## src/rtl/ads1220_ctrl.sv

```systemverilog
// rtl/ads1220_ctrl.sv - ADS1220 sequencer: power-up, register configuration and DRDY-driven conversion reads
//
// Purpose:
//   Drives the 24-bit SPI frame engine through RESET, WREG (regs 0..1 and 2..3)
//   and START/SYNC after power-up. It then reads one conversion per DRDY falling
//   edge. A cfg_wr pulse schedules a reconfiguration at the next idle point.
//
// Ports:
//   clk, rst              system clock, asynchronous active-high reset
//   en                    enable continuous conversion reads
//   cfg_data, cfg_wr      new register 0..3 image and its one-cycle write strobe
//   drdy_n                ADC data-ready, asynchronous to clk
//   spi_go, spi_wrdat     frame request and payload to the frame engine
//   spi_ok, spi_rddat     frame done and received data from the frame engine
//   cs_n                  ADC chip select
//   sample, sample_vld    last conversion result and its one-cycle strobe
//   cfg_done              configuration complete
//   busy                  frame or wait in progress (low only in IDLE)
//   timeout               sticky DRDY watchdog flag
//
// Optional feature macro: ADS1220_DRDY_TIMEOUT_EN enables the DRDY watchdog.
// Without it timeout is tied low and the block waits for DRDY indefinitely.

`timescale 1ns/1ps

module ads1220_ctrl #(
  parameter logic [31:0] CFG_INIT   = 32'h0004_1000,
  parameter logic [15:0] PWRUP_WAIT = 16'd2000,
  parameter logic [15:0] RESET_WAIT = 16'd1000,
  parameter int          CS_GAP     = 4,
  parameter logic [23:0] TO_CYCLES  = 24'd1_000_000
) (
  input  logic        clk,
  input  logic        rst,
  input  logic        en,
  input  logic [31:0] cfg_data,
  input  logic        cfg_wr,
  input  logic        drdy_n,
  output logic        spi_go,
  output logic [23:0] spi_wrdat,
  input  logic        spi_ok,
  input  logic [23:0] spi_rddat,
  output logic        cs_n,
  output logic [23:0] sample,
  output logic        sample_vld,
  output logic        cfg_done,
  output logic        busy,
  output logic        timeout
);

  typedef enum logic [2:0] {
    S_PWRUP, S_XRST, S_RWAIT, S_CFGA, S_CFGB, S_XSTART, S_IDLE, S_READ
  } state_t;

  // Sub-phase shared by all frame states.
  typedef enum logic [1:0] {
    PH_SETUP, PH_GO, PH_GAP
  } phase_t;

  localparam logic [7:0] GAP_LAST = 8'(CS_GAP - 1);

  state_t      state_q, state_d;
  phase_t      phase_q, phase_d;
  logic [15:0] wait_cnt_q, wait_cnt_d;
  logic [7:0]  gap_cnt_q, gap_cnt_d;
  logic        go_q, go_d;
  logic [23:0] wrdat_q, wrdat_d;
  logic        cs_n_q, cs_n_d;
  logic [23:0] sample_q, sample_d;
  logic        sample_vld_q, sample_vld_d;
  logic        cfg_done_q, cfg_done_d;
  logic [31:0] shadow_q, shadow_d;
  logic        cfg_pend_q, cfg_pend_d;
  logic        drdy_pend_q, drdy_pend_d;
  logic        drdy_s1_q, drdy_s1_d;
  logic        drdy_s2_q, drdy_s2_d;
  logic        drdy_s3_q, drdy_s3_d;

  logic        drdy_ev;
  logic        drdy_take;
  logic        start_en;
  state_t      start_st;

`ifdef ADS1220_DRDY_TIMEOUT_EN
  logic [23:0] to_cnt_q, to_cnt_d;
  logic        timeout_q, timeout_d;
`else
  logic        unused_to_cycles;
  assign unused_to_cycles = ^TO_CYCLES;
`endif

  function automatic logic [23:0] frame_word(input state_t s, input logic [31:0] sh);
    case (s)
      S_XRST:   frame_word = 24'h06_0000;
      S_CFGA:   frame_word = {8'h41, sh[31:16]};
      S_CFGB:   frame_word = {8'h49, sh[15:0]};
      S_XSTART: frame_word = 24'h08_0000;
      default:  frame_word = 24'h00_0000;
    endcase
  endfunction

  always_ff @(posedge clk or posedge rst) begin
    if (rst) begin
      state_q      <= S_PWRUP;
      phase_q      <= PH_SETUP;
      wait_cnt_q   <= '0;
      gap_cnt_q    <= '0;
      go_q         <= 1'b0;
      wrdat_q      <= '0;
      cs_n_q       <= 1'b1;
      sample_q     <= '0;
      sample_vld_q <= 1'b0;
      cfg_done_q   <= 1'b0;
      shadow_q     <= CFG_INIT;
      cfg_pend_q   <= 1'b0;
      drdy_pend_q  <= 1'b0;
      drdy_s1_q    <= 1'b1;
      drdy_s2_q    <= 1'b1;
      drdy_s3_q    <= 1'b1;
`ifdef ADS1220_DRDY_TIMEOUT_EN
      to_cnt_q     <= '0;
      timeout_q    <= 1'b0;
`endif
    end else begin
      state_q      <= state_d;
      phase_q      <= phase_d;
      wait_cnt_q   <= wait_cnt_d;
      gap_cnt_q    <= gap_cnt_d;
      go_q         <= go_d;
      wrdat_q      <= wrdat_d;
      cs_n_q       <= cs_n_d;
      sample_q     <= sample_d;
      sample_vld_q <= sample_vld_d;
      cfg_done_q   <= cfg_done_d;
      shadow_q     <= shadow_d;
      cfg_pend_q   <= cfg_pend_d;
      drdy_pend_q  <= drdy_pend_d;
      drdy_s1_q    <= drdy_s1_d;
      drdy_s2_q    <= drdy_s2_d;
      drdy_s3_q    <= drdy_s3_d;
`ifdef ADS1220_DRDY_TIMEOUT_EN
      to_cnt_q     <= to_cnt_d;
      timeout_q    <= timeout_d;
`endif
    end
  end

  // s1/s2 synchronize; s3 is the previous synchronized level for edge detect.
  // The live edge is folded into drdy_ev so IDLE can react in the same cycle.
  assign drdy_ev = drdy_pend_q | (drdy_s3_q & ~drdy_s2_q);

  always_comb begin
    state_d      = state_q;
    phase_d      = phase_q;
    wait_cnt_d   = wait_cnt_q;
    gap_cnt_d    = gap_cnt_q;
    go_d         = go_q;
    wrdat_d      = wrdat_q;
    cs_n_d       = cs_n_q;
    sample_d     = sample_q;
    sample_vld_d = 1'b0;
    cfg_done_d   = cfg_done_q;
    shadow_d     = shadow_q;
    cfg_pend_d   = cfg_pend_q;
    drdy_s1_d    = drdy_n;
    drdy_s2_d    = drdy_s1_q;
    drdy_s3_d    = drdy_s2_q;
    drdy_take    = 1'b0;
    start_en     = 1'b0;
    start_st     = S_IDLE;
`ifdef ADS1220_DRDY_TIMEOUT_EN
    to_cnt_d     = '0;
    timeout_d    = timeout_q;
`endif

    case (state_q)
      S_PWRUP: begin
        if (wait_cnt_q == PWRUP_WAIT - 16'd1) begin
          start_en = 1'b1;
          start_st = S_XRST;
        end else begin
          wait_cnt_d = wait_cnt_q + 16'd1;
        end
      end
      S_RWAIT: begin
        if (wait_cnt_q == RESET_WAIT - 16'd1) begin
          start_en = 1'b1;
          start_st = S_CFGA;
        end else begin
          wait_cnt_d = wait_cnt_q + 16'd1;
        end
      end
      S_IDLE: begin
        // Pending reconfiguration wins over a pending DRDY event.
        if (cfg_pend_q) begin
          start_en = 1'b1;
          start_st = S_CFGA;
        end else if (en && drdy_ev) begin
          start_en  = 1'b1;
          start_st  = S_READ;
          drdy_take = 1'b1;
        end
`ifdef ADS1220_DRDY_TIMEOUT_EN
        else if (en) begin
          if (to_cnt_q == TO_CYCLES - 24'd1) begin
            timeout_d = 1'b1;
            start_en  = 1'b1;
            start_st  = S_XRST;
          end else begin
            to_cnt_d = to_cnt_q + 24'd1;
          end
        end
`endif
      end
      default: begin
        case (phase_q)
          PH_SETUP: begin
            // cs_n and wrdat were set on entry; never raise go over a stale ok.
            if (!spi_ok) begin
              go_d    = 1'b1;
              phase_d = PH_GO;
            end
          end
          PH_GO: begin
            if (spi_ok) begin
              go_d      = 1'b0;
              cs_n_d    = 1'b1;
              phase_d   = PH_GAP;
              gap_cnt_d = '0;
              if (state_q == S_READ) begin
                sample_d     = spi_rddat;
                sample_vld_d = 1'b1;
              end
            end
          end
          default: begin
            // Gap cycles only count once the engine has released spi_ok.
            if (!spi_ok) begin
              if (gap_cnt_q != GAP_LAST) begin
                gap_cnt_d = gap_cnt_q + 8'd1;
              end else begin
                case (state_q)
                  S_XRST: begin
                    state_d    = S_RWAIT;
                    wait_cnt_d = '0;
                  end
                  S_CFGA: begin
                    start_en = 1'b1;
                    start_st = cfg_pend_q ? S_CFGA : S_CFGB;
                  end
                  S_CFGB: begin
                    start_en = 1'b1;
                    if (cfg_pend_q) begin
                      start_st = S_CFGA;
                    end else begin
                      start_st   = S_XSTART;
                      cfg_done_d = 1'b1;
                    end
                  end
                  S_XSTART: begin
                    if (cfg_pend_q) begin
                      start_en = 1'b1;
                      start_st = S_CFGA;
                    end else begin
                      state_d = S_IDLE;
                    end
                  end
                  default: state_d = S_IDLE;
                endcase
              end
            end
          end
        endcase
      end
    endcase

    // Frame entry: chip select drops and payload settles one cycle before go.
    if (start_en) begin
      state_d = start_st;
      phase_d = PH_SETUP;
      cs_n_d  = 1'b0;
      wrdat_d = frame_word(start_st, shadow_q);
      if (start_st == S_CFGA) begin
        cfg_pend_d = 1'b0;
        cfg_done_d = 1'b0;
      end
    end

    // A write arriving as CFGA starts re-arms the pending flag with newer data.
    if (cfg_wr) begin
      shadow_d   = cfg_data;
      cfg_pend_d = 1'b1;
    end

    drdy_pend_d = en & drdy_ev & ~drdy_take;
  end

  assign spi_go     = go_q;
  assign spi_wrdat  = wrdat_q;
  assign cs_n       = cs_n_q;
  assign sample     = sample_q;
  assign sample_vld = sample_vld_q;
  assign cfg_done   = cfg_done_q;
  assign busy       = (state_q != S_IDLE);
`ifdef ADS1220_DRDY_TIMEOUT_EN
  assign timeout    = timeout_q;
`else
  assign timeout    = 1'b0;
`endif

endmodule

```

## config.mk

```make
export PLATFORM = ihp-sg13g2
export DESIGN_NAME = ads1220_ctrl
export DESIGN_NICKNAME = d
export VERILOG_FILES = /design/src/rtl/ads1220_ctrl.sv
export SDC_FILE = /design/constraint.sdc
export NUM_CORES = 1
export LEC_CHECK = 0
export ABC_AREA = 1
export BUFFER_PORTS_ARGS = -buffer_cell sg13g2_buf_2
export CAP_MARGIN = 10
export CORE_MARGIN = 17
export CORE_UTILIZATION = 55
export DETAILED_ROUTE_END_ITERATION = 12
export GPL_TIMING_DRIVEN = 0
export PLACE_DENSITY = 0.92
export REMOVE_ABC_BUFFERS = 1
export SLEW_MARGIN = 10
export SYNTH_ARGS = -nofsm -noshare
export SYNTH_HDL_FRONTEND = slang
export SYNTH_SLANG_ARGS = --single-unit
export TNS_END_PERCENT = 100
```

## constraint.sdc

```tcl
create_clock -name clk -period 2.65 [get_ports clk]
set_clock_uncertainty 0.05 [all_clocks]
set_input_delay 0.265 -clock clk [delete_from_list [all_inputs] [get_ports clk]]
set_output_delay 0.265 -clock clk [all_outputs]
set_load 0.01 [all_outputs]
```

==> results of run 1 <==
-- critical path, stage by stage, from the launching register on --
cell and delay, ns:
dfrbpq_1 0.25, nor2_1 0.16, nand2_1 0.16, nor2_1 0.14, nand3_1 0.13, nand2_1 0.14
nand2_1 0.14, a21oi_1 0.26, buf_1 0.28, buf_1 0.28, nand3_1 0.18, nand3_1 0.09
-- registers in the layout (all words and copies together) (netlist names) --
| register | cells |
|---|---|
| state_q | 3 |
| cfg_pend_q | 1 |
| sample_vld | 1 |
| spi_wrdat | 19 |
| shadow_q | 32 |
| cfg_done | 1 |
| wait_cnt_q | 16 |
| drdy_s1_q | 1 |
| drdy_s3_q | 1 |
| phase_q | 2 |
| drdy_s2_q | 1 |
| sample | 24 |
| gap_cnt_q | 8 |
| spi_go | 1 |
| drdy_pend_q | 1 |
| cs_n | 1 |
-- cells in the mapped netlist --
master / n
nand4_1: 3
nand2_1: 58
nand2_2: 2
o21ai_1: 24
a21o_1: 2
a21oi_1: 24
buf_1: 18
buf_8: 3
nand3b_1: 1
or2_1: 1
inv_2: 2
buf_4: 5
nor2_2: 1
nand2b_1: 6
nor2b_1: 6
inv_1: 50
buf_2: 3
nor3_1: 4
dfrbpq_1: 113
nor3_2: 2
mux2_1: 54
nor2_1: 38
tielo: 1
a22oi_1: 2
nand3_1: 87
-- cells by family (layout without fill, tap and decap cells) --
group           after synthesis  after routing  synth area share
simple gates                209            209             0.187
flops                       113            113             0.592
buf+inv                      81            330            0.0629
mux                          54             54             0.105
compound gates               52             52            0.0516
other cells                   1              4          0.000777
-- area by class of cell --
cell class	instances	area share
tie	4	0.00237
clock inverter	15	0.00665
timing repair buffer	214	0.185
clock buffer	49	0.0698
sequential	113	0.451
inverter	52	0.0234
multi-input combinational	315	0.262
-- cells in the final DEF, fill, tap and decap left out --
master | netlist | layout
dlygate4sd3_1 | 0 | 57
nor2_1 | 38 | 38
nand3b_1 | 1 | 1
inv_2 | 2 | 2
a21oi_1 | 24 | 24
a21o_1 | 2 | 2
nor3_2 | 2 | 2
nor2_2 | 1 | 1
buf_4 | 5 | 33
nor2b_1 | 6 | 6
nand2_2 | 2 | 2
dfrbpq_1 | 113 | 113
buf_1 | 18 | 46
nand2b_1 | 6 | 6
o21ai_1 | 24 | 24
nand2_1 | 58 | 58
inv_1 | 50 | 65
buf_8 | 3 | 16
nand4_1 | 3 | 3
nor3_1 | 4 | 4
tielo | 1 | 4
buf_2 | 3 | 111
mux2_1 | 54 | 54
nand3_1 | 87 | 87
or2_1 | 1 | 1
a22oi_1 | 2 | 2
-- power by group through the flow --
stage / clock (mW) / combinational (mW) / sequential, mW
5_1_grt: 1.62 / 1.79 / 3.31
6_report: 1.55 / 1.70 / 3.28
4_1_cts: 1.47 / 1.46 / 3.22
2_1_floorplan: 0 / 0.731 / 3.23
3_5_place_dp: 0 / 1.36 / 3.22
3_3_place_gp: 0 / 1.23 / 3.21
-- timing repair --
item / in CTS / in global routing
setup buffers: 0 / 0
hold buffers: 55 / 2
hold endpoints to repair: 55 / 2
-- through the flow --
stage | cells | worst slack (ns) | hold slack, ns | TNS [ns]
floorplan | 484 | 0.188 | 0.134 | 0
global placement | 595 | -0.429 | 0.135 | -45.51
detailed placement | 641 | 0.688 | 0.134 | 0
CTS | 760 | 0.646 | 0.00145 | 0
global route | 762 | 0.201 | 0.0805 | 0
finish | 762 | 0.246 | 0.0807 | 0
-- worst min path at each step --
stage / from / endpoint / slack (ns) / cells past startpoint
global route: en / drdy_pend_q / 0.08 / 4
global placement: drdy_s1_q / drdy_s2_q / 0.13 / 0
floorplan: drdy_s1_q / drdy_s2_q / 0.13 / 0
detailed placement: drdy_s1_q / drdy_s2_q / 0.13 / 0
finish: en / drdy_pend_q / 0.08 / 4
CTS: cfg_data[17] / shadow_q[17] / 0.001 / 2
-- routing by layer --
| metal | vias to the layer above | global-route usage | share of wire |
|---|---|---|---|
| Metal1 | 2279 | - | - |
| Metal2 | 2792 | 0.390 | 0.43 |
| Metal3 | 781 | 0.197 | 0.36 |
| Metal4 | 46 | 0.0338 | 0.20 |
| Metal5 | - | 0 | 0.0066 |
==> metrics, run 1 <==
status finished, violations left; failing checks max-fanout violations; area of the multi-input gates 3210 um2; cell area after layout 12,300 um2; Slew @ Worst Pin 0.356 ns; DR iter-0 viols 802; worst setup path category reg2reg; Final min period 2.40 ns; Mapped Area 9340 um2; full die area 27,000 um2; power density over the cells 532 nW/um2; Reg area 5540 um2; worst reg-to-reg setup slack 0.25 ns; worst skew pair latency 0.44 ns; first-pass GRT wire length 43,600 um; GR Util All Layers 0.148; top cell type's share of synthesized area 0.592; vias 5,898; Fin. Hold Viols 0; worst min path class in2reg; Sink Count 113; # DRC 0; Worst setup endpoint spi_wrdat[10]; Critical Path Source wait_cnt_q[13]; Total Power 6.53 mW; Layout Utilization 0.759; vias in the first global route 5,427; peak supply drop 6730 uV; register area share after synthesis 0.592; initial antenna violation count 0; WL Metal3 11,700 um; fin. max-slew vios 0; Detail Route Metal4 WL 6540 um; Int Power 4.51 mW; Metal2 wire length 13,700 um; num rows 33; CP Capture Type flip-flop; Switch Pwr 2.02 mW; largest net degree at the start of global routing 17; Sw Share 0.309; num tapcells 0; DIE HEIGHT 164 um; # Max-Cap Violations 0; fraction of layout cells with a size suffix above 1 0.219; Critical Path Source Type flip-flop; synthesized area per cell 18.3 um2; Critical R2R Launch wait_cnt_q[13]; NumNets Final 811; Clock Tree Buf Depth 3; Synth-to-Final Area Change 31.4%; drt pass-1 iters 5; Syn Inst Count 510; CTS tree done; initial core utilization 0.578; # setup viols final 0; Yosys cell types 25; Clock power frac 0.237; I/O Buffers 111; grt ovf 0; Comb pwr share 0.260; most area-consuming cells after synthesis dfrbpq_1 59%, mux2_1 10%, nand3_1 8.4%; slew margin rel. 0.858; Peak Freq 416 MHz; average wire per standard cell 42.3 um; Post-DP Area 10,400 um2; final period utilization 0.907; ANT cells 0; CTS resizes 0; max-fanout violation count 1; via/cell ratio 7.74; total CTS buffers 49; Detail Route Antenna Nets 0; I/O pins 116; Reg-to-Reg End spi_wrdat[10]; Clk pin slew, worst setup/hold paths 0.05 ns; post-synth top area cell dfrbpq_1; part of the power in registers 0.503; DIE WIDTH 164 um; Ys Warns 1; Detailed Route WL 32,200 um; filler instances 489; Final Wtd Congestion 0.568; CTS H-tree depth 5; unrepaired setup endpoints after global routing false; Synth Register Bits 113; Reg2Reg Depth 11; hpwl dp 14,500 um; data arrival time of the critical path 2.65 ns; root buffer cell buf_4; critical-path maximum fanout 8; CORE AREA 16,200 um2; Crit path required time 2.90 ns; Pleak 379 nW
(Power assumes the default switching activity.)
==> run 2, diff against run 1 <==
--- a/config.mk
+++ b/config.mk
@@ -14,6 +14,7 @@
 export GPL_TIMING_DRIVEN = 0
 export PLACE_DENSITY = 0.92
 export REMOVE_ABC_BUFFERS = 1
+export SETUP_SLACK_MARGIN = 0.3
 export SLEW_MARGIN = 10
 export SYNTH_ARGS = -nofsm -noshare
 export SYNTH_HDL_FRONTEND = slang
==> run 2 against run 1 <==
Net effect:
- the flow still finishes with violations (max-fanout violations)
- largest power group unchanged
- non-clock buffer count unchanged
- via count decreased by 2.2%
- maximum frequency increased by 6.3%
- sequential share of layout area about the same
==> metrics, run 2 (synthesis results as in run 1) <==
worst setup path category reg2reg; Reg2Reg Depth 10; initial core utilization 0.578; Layout Utilization 0.760; status finished, violations left; final period utilization 0.853; hpwl dp 14,500 um; Worst Hold Launch en; Hold Path Depth 4; WL Metal3 11,500 um; Critical R2R Launch state_q[2]; largest net degree at the start of global routing 17; Metal2 wire length 14,000 um; CTS tree done; post-CTS setup repair buffer count 0; Place WS 0.688 ns; failing checks max-fanout violations; DIE WIDTH 164 um; drt pass-1 iters 5; Max Used Layer Metal5; Reg-to-Reg End spi_wrdat[0]; total CTS buffers 49; ANT cells 0; Synth-to-Final Area Change 31.4%; most frequent cells in the layout 113 x dfrbpq_1, 111 x buf_2, 87 x nand3_1; num tapcells 0; Critical Path Source Type flip-flop; DIE HEIGHT 164 um; max-fanout violation count 1; Detail Route Antenna Nets 0; # setup viols final 0; Detailed Route WL 31,200 um; grt ovf 0; via/cell ratio 7.57; data arrival time of the critical path 2.51 ns; Pleak 382 nW; Final min period 2.26 ns; full die area 27,000 um2; fraction of layout cells with a size suffix above 1 0.220; I/O pins 116; commonest non-fill, non-tap cell in the layout dfrbpq_1; CORE AREA 16,200 um2; Detail Route Metal4 WL 5540 um; first-pass GRT wire length 43,600 um; fin. max-slew vios 0; # DRC 0; filler instances 475; Slew @ Worst Pin 0.369 ns; Crit path required time 2.90 ns; vias 5,767; GR Util All Layers 0.148; vias in the first global route 5,427; Clock Tree Buf Depth 3; Peak Freq 442 MHz; worst reg-to-reg setup slack 0.39 ns; peak supply drop 5940 uV; CP Capture Type flip-flop; num rows 33; initial antenna violation count 0; Final Wtd Congestion 0.568; fin worst setup slack 0.389 ns; root buffer cell buf_4; Fin. Hold Viols 0; average wire per standard cell 41.0 um; critical-path maximum fanout 8; power density over the cells 530 nW/um2; # Max-Cap Violations 0; Hold EP drdy_pend_q; CTS H-tree depth 5; worst min path class in2reg; slew margin rel. 0.853; I/O Buffers 111; unrepaired setup endpoints after global routing false; Most flops, register shadow_q; Sink Count 113; NumNets Final 811; number of flip-flops in the largest register 32; worst skew pair latency 0.44 ns; Clk pin slew, worst setup/hold paths 0.04 ns; DR iter-0 viols 861
run 2: cell types whose count changed in the layout (fill, tap and decap cells not counted):
cell,previous run,this run
a21oi_2,0,1
a21oi_1,24,23
run 2: area by class of cell:
class	count	area (um2)	area share
Inverter	52	287	0.0233
Clock inverter	15	81.6	0.00665
Timing Repair Buffer	214	2270	0.185
Multi-Input combinational cell	315	3220	0.262
Tie cell	4	29.0	0.00236
Sequential cell	113	5540	0.451
Clock buffer	49	856	0.0697
run 2: critical path, cell delays in order, from the launching register on:
cell and delay (ns):
dfrbpq_1 0.28, inv_1 0.13, nand2_2 0.12, nor2_1 0.09, nand4_1 0.11, nand3_1 0.20
nor2_1 0.31, buf_1 0.30, buf_1 0.28, nand3_1 0.16, nand3_1 0.09
run 2: how the worst max path moves through the flow:
stage / endpoint / cells after the start / startpoint / slack (ns)
2_1_floorplan: cfg_done / 1 / rst / 0.19
3_3_place_gp: shadow_q[0] / 2 / rst / -0.43
3_5_place_dp: spi_wrdat[14] / 10 / spi_ok / 0.69
4_1_cts: spi_wrdat[9] / 10 / wait_cnt_q[0] / 0.65
5_1_grt: spi_wrdat[10] / 10 / state_q[2] / 0.34
6_report: spi_wrdat[0] / 10 / state_q[2] / 0.39
run 2: where the power goes:
group	switching [mW]	total, mW	internal (mW)
registers	0.297	3.28	2.98
clock network	0.631	1.55	0.914
logic	1.06	1.68	0.615
run 2: timing repair:
item,CTS,global route
endpoints found under the setup margin,0,1
endpoints found under the hold margin,55,2
hold buffers,55,2
resized for setup,0,1
run 2: per-layer routing:
metal	vias to the layer above	GRT usage
Metal1	2278	-
Metal2	2751	0.390
Metal3	703	0.197
Metal4	35	0.0338
Metal5	-	0
run 2: metrics by stage:
stage               power [mW]  instances  setup TNS (ns)  area [um2]  hold WS (ns)
finish                    6.50        762               0       12300        0.0488
global route              6.69        762               0       12300        0.0303
CTS                       6.15        760               0       12200       0.00145
detailed placement        4.58        641               0       10400         0.134
floorplan                 3.96        484               0        9060         0.134
global placement          4.44        595          -45.51       10100         0.135
==> run 3, diff against run 2 <==
--- a/config.mk
+++ b/config.mk
@@ -8,7 +8,7 @@
 export ABC_AREA = 1
 export BUFFER_PORTS_ARGS = -buffer_cell sg13g2_buf_2
 export CAP_MARGIN = 10
-export CORE_MARGIN = 17
+export CORE_MARGIN = 24
 export CORE_UTILIZATION = 55
 export DETAILED_ROUTE_END_ITERATION = 12
 export GPL_TIMING_DRIVEN = 0
==> run 3 against run 2 <==
Net effect:
- wire length increased by 11%
- the flow still finishes with violations (max-fanout violations)
- sequential cell count unchanged
- critical endpoint is now spi_wrdat[14]
- die area increased by 18%
- critical path type unchanged
==> metrics, run 3 (synthesis results as in run 1) <==
ANT cells 0; Layout Utilization 0.757; critical path's slowest cell buf_1; CP cell instances inv_1 > nand2_2 > nor2_1 > nand2_1 > nand2_1 > inv_1 > nand2_1 > buf_1 > buf_1 > nand3_1 > nand3_1; worst skew pair latency 0.45 ns; Total Power 6.65 mW; cell area after layout 12,300 um2; Critical Path Source Type flip-flop; Fin. Hold Viols 0; first-pass GRT wire length 47,900 um; critical path's top delay family simple AND/OR/NAND/NOR gates; CP max stage delay 0.29 ns; most frequent cells in the layout 113 x dfrbpq_1, 112 x buf_2, 87 x nand3_1; status finished, violations left; total CTS buffers 49; peak supply drop 9760 uV; Place WS 0.620 ns; largest net degree at the start of global routing 17; Peak Freq 414 MHz; CTS H-tree depth 5; Worst path most repeated cell nand2_1; CTS tree done; Final Wtd Congestion 0.558; GR Util All Layers 0.141; CP Capture Type flip-flop; Most flops, register shadow_q; commonest non-fill, non-tap cell in the layout dfrbpq_1; I/O pins 116; via/cell ratio 7.91; power density over the cells 542 nW/um2; failing checks max-fanout violations; Pleak 387 nW; vias 6,038; hpwl dp 16,600 um; worst min path class in2reg; DIE WIDTH 178 um; Crit path required time 2.91 ns; fraction of layout cells with a size suffix above 1 0.221; full die area 31,800 um2; # DRC 0; grt ovf 0; Synth-to-Final Area Change 31.4%; DIE HEIGHT 178 um; initial antenna violation count 0; initial core utilization 0.576; Post-DP Area 10,400 um2; Slew @ Worst Pin 0.351 ns; # setup viols final 0; # Max-Cap Violations 0; root buffer cell buf_4; CORE AREA 16,200 um2; Clk pin slew, worst setup/hold paths 0.05 ns; num rows 33; num tapcells 0; I/O Buffers 111; final period utilization 0.911; DR iter-0 viols 688; WP buf/inv 4; Clock Tree Buf Depth 3; Detailed Route WL 34,700 um; vias in the first global route 5,616; fin. max-slew vios 0; NumNets Final 812; average wire per standard cell 45.5 um; critical-path maximum fanout 8; setup TNS 0 ns; number of flip-flops in the largest register 32; slew margin rel. 0.860; drt pass-1 iters 5; worst setup path category reg2reg; max-fanout violation count 1; data arrival time of the critical path 2.68 ns; fin worst setup slack 0.235 ns; Final min period 2.41 ns; Detail Route Antenna Nets 0; Sink Count 113; unrepaired setup endpoints after global routing false; worst reg-to-reg setup slack 0.24 ns
run 3: cell count changes in the layout (fill, tap and decap cells not counted):
| cell | delta |
|---|---|
| nor3_2 | +1 |
| a21oi_2 | -1 |
| dlygate4sd3_1 | -1 |
| buf_2 | +1 |
| a21oi_1 | +1 |
| nor3_1 | -1 |
| buf_1 | +1 |
run 3: where the power goes:
| part | switching (mW) | internal [mW] | total (mW) |
|---|---|---|---|
| clock network | 0.654 | 0.915 | 1.57 |
| registers | 0.319 | 2.98 | 3.30 |
| logic | 1.16 | 0.616 | 1.78 |
| total | 2.14 | 4.51 | 6.65 |
run 3: final cells by class:
cell class	instances	area, um2
flip-flops and latches	113	5540
inverters	52	287
clock inverters	15	81.6
tie cells	4	29.0
multi-input cells	315	3220
repair buffers	215	2270
fillers	471	3940
clock buffers	49	856
run 3: worst paths after layout:
| check | from | end | cells past startpoint |
|---|---|---|---|
| min reg2reg | drdy_s1_q | drdy_s2_q | 0 |
| min | spi_rddat[23] | sample[23] | 2 |
| max | state_q[2] | spi_wrdat[14] | 11 |
| min in group asynchronous | rst | shadow_q[3] | 4 |
| max in group asynchronous | rst | drdy_s2_q | 6 |
| max reg2reg | state_q[2] | spi_wrdat[14] | 11 |
run 3: repair_timing:
| item | in CTS | in global routing |
|---|---|---|
| endpoints found under the hold margin | 53 | 3 |
| endpoints found under the setup margin | 0 | 8 |
| gates resized for setup | 0 | 2 |
| hold buffers | 53 | 3 |
| setup buffers | 0 | 0 |
run 3: routing by layer:
metal   wire (um)  GRT usage  up-vias
Metal4       7600     0.0612       88
Metal1          -          -     2290
Metal3      12700      0.185      881
Metal5        426          0        -
Metal2      14000      0.343     2779
run 3: per-stage QoR:
step / hold WS (ns) / instances
final: 0.0456 / 763
after detailed placement: 0.153 / 643
after floorplan: 0.134 / 484
after CTS: 0.00501 / 760
after global routing: 0.0191 / 763
after global placement: 0.135 / 595
